<file path="src/rtl/rr_arb16.sv">
// rr_arb16: 16-way round-robin arbiter with per-grant hold limit driving a 16:1 data mux; 1-cycle request-to-grant.
// Optional macro RR_ARB_LOCK_EN adds a lock input that suppresses the hold-limit release.
module rr_arb16 #(
    parameter int unsigned MAX_HOLD = 8
) (
    input  logic        clk,
    input  logic        rst_n,
`ifdef RR_ARB_LOCK_EN
    input  logic        lock,
`endif
    input  logic [15:0] req,
    input  logic [15:0] din,
    output logic [15:0] gnt,
    output logic [3:0]  sel,
    output logic        gnt_valid,
    output logic        dout
);

    typedef enum logic {IDLE = 1'b0, GRANT = 1'b1} state_t;

    localparam logic [3:0] HOLD_LIM = 4'(MAX_HOLD);

    state_t      state, state_n;
    logic [3:0]  ptr, ptr_n;
    logic [3:0]  hcnt, hcnt_n;
    logic [15:0] gnt_n;
    logic [3:0]  sel_n;
    logic        vld_n;

    logic [3:0]  base;
    logic [3:0]  sel_inc;
    logic        pick_found;
    logic [3:0]  pick_idx;
    logic        cur_req;
    logic        at_max;
    logic        lock_hold;
    logic        release_now;

    // First set bit of r at or after base, wrapping modulo 16.
    function automatic logic [4:0] rr_pick(input logic [15:0] r, input logic [3:0] b);
        logic [31:0] dbl;
        logic [3:0]  off;
        logic        found;
        dbl   = {r, r} >> b;
        off   = 4'd0;
        found = 1'b0;
        for (int i = 15; i >= 0; i--) begin
            if (dbl[i]) begin
                off   = 4'(i);
                found = 1'b1;
            end
        end
        return {found, 4'(b + off)};
    endfunction

    assign sel_inc = 4'(sel + 4'd1);
    assign base    = (state == GRANT) ? sel_inc : ptr;
    assign {pick_found, pick_idx} = rr_pick(req, base);
    assign cur_req = req[sel];
    assign at_max  = (hcnt == HOLD_LIM);

`ifdef RR_ARB_LOCK_EN
    assign lock_hold = lock & cur_req;
`else
    assign lock_hold = 1'b0;
`endif

    assign release_now = !cur_req || (at_max && !lock_hold);

    always_comb begin
        state_n = state;
        ptr_n   = ptr;
        hcnt_n  = hcnt;
        gnt_n   = gnt;
        sel_n   = sel;
        vld_n   = gnt_valid;
        case (state)
            IDLE: begin
                if (pick_found) begin
                    state_n = GRANT;
                    sel_n   = pick_idx;
                    gnt_n   = 16'd1 << pick_idx;
                    vld_n   = 1'b1;
                    hcnt_n  = 4'd1;
                end
            end
            GRANT: begin
                if (!release_now) begin
                    // Saturates only when lock keeps the grant past the limit.
                    hcnt_n = at_max ? hcnt : 4'(hcnt + 4'd1);
                end else begin
                    ptr_n = sel_inc;
                    if (pick_found) begin
                        sel_n  = pick_idx;
                        gnt_n  = 16'd1 << pick_idx;
                        vld_n  = 1'b1;
                        hcnt_n = 4'd1;
                    end else begin
                        state_n = IDLE;
                        gnt_n   = 16'd0;
                        vld_n   = 1'b0;
                        hcnt_n  = 4'd0;
                    end
                end
            end
            default: state_n = IDLE;
        endcase
    end

    always_ff @(posedge clk or negedge rst_n) begin
        if (!rst_n) begin
            state     <= IDLE;
            ptr       <= 4'd0;
            hcnt      <= 4'd0;
            gnt       <= 16'd0;
            sel       <= 4'd0;
            gnt_valid <= 1'b0;
        end else begin
            state     <= state_n;
            ptr       <= ptr_n;
            hcnt      <= hcnt_n;
            gnt       <= gnt_n;
            sel       <= sel_n;
            gnt_valid <= vld_n;
        end
    end

    assign dout = gnt_valid & din[sel];

endmodule

</file>
<file path="config.mk">
export PLATFORM = ihp-sg13g2
export DESIGN_NAME = rr_arb16
export DESIGN_NICKNAME = d
export VERILOG_FILES = /design/src/rtl/rr_arb16.sv
export SDC_FILE = /design/constraint.sdc
export NUM_CORES = 1
export LEC_CHECK = 0
export BUFFER_PORTS_ARGS = -buffer_cell sg13g2_buf_2
export CAP_MARGIN = 10
export CORE_MARGIN = 20
export CORE_UTILIZATION = 60
export CTS_BUF_LIST = sg13g2_buf_2 sg13g2_buf_4 sg13g2_buf_8
export CTS_CLUSTER_DIAMETER = 60
export DETAILED_ROUTE_END_ITERATION = 8
export GPL_TIMING_DRIVEN = 0
export PLACE_DENSITY = 0.88
export SYNTH_ARGS = -nofsm -noshare
export SYNTH_HDL_FRONTEND = slang
export SYNTH_SLANG_ARGS = --single-unit
</file>
<file path="constraint.sdc">
create_clock -name clk -period 7.85 [get_ports clk]
set_input_delay 2.355 -clock clk [delete_from_list [all_inputs] [get_ports clk]]
set_output_delay 2.355 -clock clk [all_outputs]
set_load 0.02 [all_outputs]
</file>
==> metrics, run 1 <==
run status=finished clean; Mapped Cells=460; list of most frequent post-synthesis cells=38 x o21ai_1, 36 x mux2_1, 36 x mux4_1; ratio of cells with drive above 1 in the final layout=roughly 18%; ANT cells=0; Hold Crit Depth=2; Final Setup Violations=0; post-CTS sizing=0; Layout Skew=between 4 and 5 ps; Tcrit/Tclk final=~70%; Mean Syn Cell Area=~16 sq um; Final Wtd Congestion=about 0.57; Tot GR Track Use=around 11%; final hold vios=0; number of global-route vias before repair=just over 4000; Area Growth Syn to Fin=12.2%; Yosys cell types=37; WP data arrival=roughly 3000 ps; io pins=56; initial antenna violation count=0; max-fanout violation count=0; drt pass-1 iters=4; max_cap viols=0; Max Clock Freq=approximately 0.19 GHz; Final WS setup=2510 ps; Final nets=roughly 600; Ys Warns=1; most numerous cell in the Yosys netlist=o21ai_1; Top FF cell, synth=dfrbpq_1; Worst Setup End Kind=output port; Post-CTS Hold Fix Bufs=0; die width=between 100 and 150 um; TritonCTS clock tree=built; HPWL Detailed=14700 um; synthesized flop and latch total=30; RSZ-0062 raised after global routing=no; antenna viol nets, final=0; routed len/inst=~32 um; CTS Buf Count=9; critical path required time=between 5000 and 6000 ps; via count=4275; fillers=about 550; Setup TNS Final=0 ps; clk slew on worst S/H paths=roughly 40 ps; Starting Density=between 60 and 70%; First DRT Iteration DRCs=about 360; Final Critical Period=around 5300 ps; Max FO, Critical Path=1; fin. max-slew vios=0; first-pass GRT wire length=about 28000 um; post-synth top area cell=dfrbpq_1; max_slew headroom=around 86%; WL final=17900 um; count of input and output buffers=approximately 50; clk sinks=30; top-area cell type share of the netlist area=between 20 and 25%; Core ar.=11500 sq um; clock root buffer=buf_4; Skew-Pair Late Insertion Delay=220 ps; die area=~22000 sq um; Reg area=approximately 1500 sq um; largest net degree at the start of global routing=9; worst hold path class=flip-flop to flip-flop; synthesized cell area=approximately 7100 sq um; WS Path Type=primary input to output port; DRC=0; Die H=around 150 um; H-tree depth=3; Worst Tran Pin Value=roughly 350 ps; area occupied by multi-input gates=a little under 5000 sq um; pre-CTS worst setup slack=about 2500 ps; reg2reg path depth=18; drt via density=7.65; top area cells in the synthesized netlist=dfrbpq_1 21%, mux4_1 19%, mux2_1 9.1%; CTS Buffer Depth=2; Rows=28; register area share after synthesis=20.6%; Setup Fix Bufs, Post-CTS=0; Congestion Overflow GR=0; post-synth net total=494; well tap count=0; Worst setup SP type=primary input
## metrics by stage
step	util [%]	hold slack [ps]	instance area, sq um	instances
after floorplan	-	262	7140	460
after global placement	66.1	271	7590	509
after detailed placement	68.5	275	7870	548
after CTS	69.8	286	8010	559
after global routing	69.8	302	8010	559
final	69.8	284	8010	559
## critical path, stage by stage
cell and delay [ps]:
buf_2 60, mux4_1 190, mux4_1 200, and2_1 80
buf_2 100
## layer usage
metal | share of wire, % | GRT usage [%] | wire length [um]
Metal3 | 43 | 16.2 | 7670
Metal5 | 0.26 | 0 | 46
Metal4 | 10 | 0.655 | 1860
Metal2 | 46 | 29.0 | 8310
## final timing paths
path / start / endpoint / slack [ps]
setup / recovery: din[10] / dout / 2510
hold / removal: gnt[0] / gnt[0] / 280
setup reg to reg: sel[1] / gnt[10] / 4440
max in group asynchronous: rst_n / gnt[2] / 4890
hold reg to reg: gnt[0] / gnt[0] / 280
min in group asynchronous: rst_n / state / 2470
## cell families after synthesis
logic type | synth area share [%]
muxes | 28.4
and+or+nand+nor | 22.5
buffers and inverters | 10.6
DFF | 20.6
AOI/OAI and AO/OA | 16.1
xor gates and xnor gates | 1.83
## area by class of cell
type	count	share of cell area, %
multi-input combinational	361	61.3
sequential	30	18.3
timing repair buffer	88	9.08
buffer	49	8.13
clock buffer	9	1.63
inverter	20	1.36
clock inverter	2	0.136
## registers in the layout, indices dropped and copies added, names as in the netlist
register,flops
ptr,4
gnt_valid,1
sel,4
state,1
hcnt,4
gnt,16
## placed cells by master (no fill, tap or decap), types with 20 or more instances in the layout
cell type and n:
buf_2 57, o21ai_1 38, buf_1 58, dfrbpq_1 30
nor3_1 21, a21o_1 20, buf_4 20, nand2_1 34
mux4_1 36, a21oi_1 28, nor2_1 26, inv_1 22
mux2_1 36
Power of run 1 is not shown: default switching activity piles up to over one toggle a cycle in this logic, so the estimate is an artifact.
==> run 2, diff against run 1 <==
ABC_AREA = 1   (was default)
PLACE_DENSITY = 0.9   (was 0.88)
clock period = 5.31 ns   (was 7.85 ns; I/O delays follow)
==> run 2 against run 1 <==
Net effect: flip-flop and latch count stayed put; sequential share of layout area is 5.6 points higher; clock skew is 1.5 ps lower; via count is 25% lower; global-route usage is 1.9 points lower; final area is 23% lower; synthesized cell count is 1.3% higher; worst setup slack worse by 940 ps; wire length is 36% lower; critical endpoint unchanged; final cell count is 0.89% lower; largest cell class unchanged; non-clock buffer count is 41 lower.
==> metrics, run 2 <==
max_cap viols=0; Tot GR Track Use=9.13%; final instance area=between 6000 and 7000 sq um; Critical Path Source=din[5]; first-pass GRT wire length=18900 um; H-tree depth=3; RSZ-0062 raised after global routing=no; Metal2 Wirelength=~6000 um; Crit-path slowest cell=nand3_1; worst hold path class=flip-flop to flip-flop; max incr delay on CP=~110 ps; post-synth top area cell=dfrbpq_1; well tap count=0; Max FO, Critical Path=1; Top FF cell, synth=dfrbpq_1; CTS Buffer Depth=2; Worst Setup End Kind=output port; via count=~3200; Max Clock Freq=between 0.2 and 0.3 GHz; First DRT Iteration DRCs=approximately 230; clk sinks=30; Core ar.=between 8000 and 9000 sq um; Setup Fix Bufs, Post-CTS=0; Largest Register=gnt; Final WS setup=~1600 ps; Final Critical Period=~3700 ps; launching point of the worst reg2reg path=sel[0]; Mapped Cells=466; max_slew headroom=87.5%; Tcrit/Tclk final=70.4%; initial antenna violation count=0; antenna viol nets, final=0; number of global-route vias before repair=about 3200; WHS Endpoint=gnt[1]; DRC=0; max-fanout violation count=0; critical-path cell list=buf_2 -> nand2b_1 -> nand3_1 -> nand3_1 -> nand3_1 -> a21oi_1 -> buf_2; WP data arrival=2150 ps; Post-CTS Hold Fix Bufs=0; post-synth net total=500; register area share after synthesis=about 28%; most numerous cell in the Yosys netlist=nand2_1; Starting Density=62.6%; Die H=134 um; fin. max-slew vios=0; commonest non-fill, non-tap cell in the layout=nand2_1; WL final=11400 um; fin util=roughly 72%; top-area cell type share of the netlist area=between 20% and 30%; Hold Crit Depth=2; Metal3 wire len=4890 um; reg2reg path depth=24; Area Growth Syn to Fin=15.0%; ANT cells=0; HPWL Detailed=about 9700 um; Layout Skew=approximately 3 ps; Yosys cell types=32; hold path startpoint=gnt[1]; synthesized cell area=approximately 5300 sq um; TritonCTS clock tree=built; largest net degree at the start of global routing=9; count of input and output buffers=55; Congestion Overflow GR=0; RR Endpoint=gnt[4]; synthesized flop and latch total=30; routed len/inst=20.6 um; placed cell areas=roughly 6000 sq um; Setup TNS Final=0 ps; most frequent cells in the layout=168 x nand2_1, 55 x buf_2, 43 x nand3_1, 30 x dfrbpq_1, 29 x inv_1; max reg flops=16; io pins=between 50 and 60; wire length on Metal4=around 540 um; die width=~130 um; drt pass-1 iters=4; WS Path Type=primary input to output port; ratio of cells with drive above 1 in the final layout=a little over a fifth; Worst setup SP type=primary input; post-CTS sizing=0; run status=finished clean; Final nets=between 500 and 600; Final Wtd Congestion=between 0.5 and 0.6; final hold vios=0; clock root buffer=buf_4; Worst Tran Pin Value=314 ps; Skew-Pair Late Insertion Delay=around 210 ps; pre-CTS worst setup slack=about 1600 ps; Ys Warns=1; top area cells in the synthesized netlist=dfrbpq_1 28%, nand2_1 23%, nand3_1 7.3%; drt via density=5.77; list of most frequent post-synthesis cells=168 x nand2_1, 43 x nand3_1, 30 x dfrbpq_1; critical path required time=~3700 ps; Mean Syn Cell Area=between 10 and 15 sq um; FF-to-FF setup slack=2030 ps; clk slew on worst S/H paths=30 ps; CP most frequent cell=nand3_1; Final Setup Violations=0; die area=between 15000 and 20000 sq um; CTS Buf Count=9; Rows=24
-- run 2: cell type report --
type	count	area, sq um
sequential	30	1470
buffer	19	383
inverter	30	172
multi-input combinational	387	3320
fill	440	2390
timing repair buffer	77	659
clock inverter	2	10.9
clock buffer	9	131
-- run 2: per-layer routing --
layer / up-vias / part of all wire (%) / global-route usage [%]
Metal1: 1683 / - / -
Metal2: 1406 / 52 / 23.9
Metal3: 106 / 43 / 13.8
Metal4: 0 / 4.7 / 0.0531
Metal5: - / 0 / 0
-- run 2: worst max-delay path by stage --
stage | to | cells after the start | slack, ps
after floorplan | dout | 5 | 1710
after CTS | dout | 7 | 1570
final | dout | 7 | 1570
after global routing | dout | 7 | 1510
after detailed placement | gnt[4] | 20 | 1560
after global placement | dout | 7 | 1600
-- run 2: through the flow --
stage	hold slack [ps]	cells
4_1_cts	296	554
6_report	293	554
5_1_grt	304	554
3_5_place_dp	285	543
3_3_place_gp	281	521
2_1_floorplan	268	466
-- run 2: kinds of logic after synthesis --
group                     after synthesis  synth area share [%]
DFF                                    30                  27.5
AOI/OAI and AO/OA                      61                  11.0
and+or+nand+nor                       317                  48.6
xor gates and xnor gates                8                  2.17
buffers and inverters                  49                  10.4
muxes                                   1                 0.340
-- run 2: critical path: cells and delay by family --
family / cells / cell delay [ps]
compound gates: 1 / 90
simple gates: 4 / 310
buf+inv: 2 / 160
Power of run 2 is left out for the same reason.
==> run 3, diff against run 2 <==
CORE_UTILIZATION = 54   (was 60)
PLACE_DENSITY = 0.86   (was 0.9)
clock period = 3.4 ns   (was 5.31 ns; I/O delays follow)
==> run 3 against run 2 <==
Net effect: wire length up 3.3%; global-route usage down 0.47 points; final area up 0.15%; flip-flop and latch count unchanged; die area up 7.7%; clock-buffer cell count unchanged; critical path type is now flip-flop to flip-flop; worst setup slack worse by 1300 ps; clock skew up 1.5 ps.
==> metrics, run 3 (synthesized netlist as in run 2, its figures left out) <==
Final nets=between 500 and 600; fillers=between 500 and 600; ratio of cells with drive above 1 in the final layout=22.2%; clock root buffer=buf_4; RSZ-0062 raised after global routing=no; die area=19500 sq um; H-tree depth=3; Starting Density=around 57%; Die H=around 140 um; worst hold path class=flip-flop to flip-flop; drt pass-1 iters=6; fin. max-slew vios=0; Core ar.=9340 sq um; HPWL Detailed=9870 um; most frequent cells in the layout=168 x nand2_1, 58 x buf_2, 43 x nand3_1, 30 x dfrbpq_1, 29 x inv_1; Tot GR Track Use=8.66%; number of global-route vias before repair=3302; Max Clock Freq=0.321 GHz; largest net degree at the start of global routing=9; Final Critical Period=roughly 3100 ps; WHS Endpoint=ptr[2]; Tcrit/Tclk final=between 90% and 100%; run status=finished clean; final hold vios=0; io pins=56; Area Growth Syn to Fin=15.1%; Worst Setup End Kind=flip-flop; max reg flops=16; Crit-path slowest cell=dfrbpq_1; WP data arrival=3210 ps; reg2reg path depth=24; ANT cells=0; hold slack=294 ps; DRC=0; drt via density=approximately 6; well tap count=0; Setup Fix Bufs, Post-CTS=0; WS Path Type=flip-flop to flip-flop; First DRT Iteration DRCs=roughly 270; WL final=~12000 um; Skew-Pair Late Insertion Delay=210 ps; first-pass GRT wire length=around 20000 um; Worst setup SP type=flip-flop; wire length on Metal4=approximately 600 um; Congestion Overflow GR=0; count of input and output buffers=55; Rows=25; CTS Buffer Depth=2; critical path required time=~3500 ps; clk sinks=30; CTS Buf Count=9; hold path startpoint=ptr[2]; Metal2 Wirelength=6210 um; Largest Register=gnt; Final Wtd Congestion=0.541; Setup TNS Final=0 ps; FF-to-FF setup slack=approximately 290 ps; launching point of the worst reg2reg path=sel[0]; fin util=about 66%; Hold Crit Depth=2; initial antenna violation count=0; critical-path cell list=buf_8 -> buf_8 -> buf_1 -> nand3_1 -> xnor2_1 -> o21ai_1 -> buf_4 -> buf_2 -> inv_4 -> buf_4 -> buf_1 -> a21oi_1 -> and2_1 -> and2_1 -> and2_1 -> nor2b_2 -> inv_1 -> nor2_1 -> nor2_1 -> inv_2 -> buf_4 -> buf_1 -> nand2_1 -> nand2_2; max-fanout violation count=0; Metal3 wire len=around 4900 um; max_cap viols=0; Final Setup Violations=0; via count=3270; TritonCTS clock tree=built; Layout Skew=between 4 and 5 ps; Max FO, Critical Path=8; max incr delay on CP=approximately 220 ps; antenna viol nets, final=0; Worst Tran Pin Value=~370 ps; routed len/inst=about 21 um; die width=between 100 and 150 um; commonest non-fill, non-tap cell in the layout=nand2_1; RR Endpoint=gnt[6]; clk slew on worst S/H paths=about 40 ps; max_slew headroom=roughly 85%
==> run 3: how the worst max path moves through the flow <==
stage	startpoint	to	slack [ps]	cells after the start
2_1_floorplan	req[1]	gnt[12]	710	22
3_3_place_gp	req[1]	gnt[12]	410	23
3_5_place_dp	req[8]	gnt[6]	190	22
4_1_cts	sel[0]	gnt[6]	170	24
5_1_grt	sel[0]	gnt[12]	20	32
6_report	sel[0]	gnt[6]	290	24
==> run 3: layer usage <==
metal	GRT usage, %	share of wire [%]	up-vias
Metal1	-	-	1690
Metal2	23.0	53	1464
Metal3	12.8	42	112
Metal4	0.0719	5.0	4
Metal5	0	0.44	-
==> run 3: cell type report <==
class / instances / area, sq um / area share (%)
repair buffers: 77 / 664 / 10.8
plain buffers: 19 / 383 / 6.22
clock buffers: 9 / 131 / 2.12
multi-input cells: 387 / 3320 / 54.0
inverters: 30 / 172 / 2.80
clock inverters: 2 / 10.9 / 0.177
flip-flops and latches: 30 / 1470 / 23.9
==> run 3: metrics by stage <==
stage / area (sq um) / setup slack [ps] / cells
2_1_floorplan: 5340 / 712 / 466
3_3_place_gp: 5840 / 407 / 521
3_5_place_dp: 6000 / 194 / 543
4_1_cts: 6140 / 172 / 554
5_1_grt: 6150 / 21.6 / 554
6_report: 6150 / 289 / 554
==> run 3: repair_timing <==
action,4_1_cts,5_1_grt
endpoints found under the setup margin,0,16
hold buffers,0,0
gates resized for setup,0,4
==> run 3: worst max-delay path: cells and delay by family (launching register included) <==
kind / cells / cell delay (ps)
XOR/XNOR: 1 / 140
buffers and inverters: 12 / 1300
flip-flops: 1 / 220
AND/OR/NAND/NOR: 9 / 1040
AO/OA/AOI/OAI: 2 / 300
Power of run 3 is left out for the same reason.
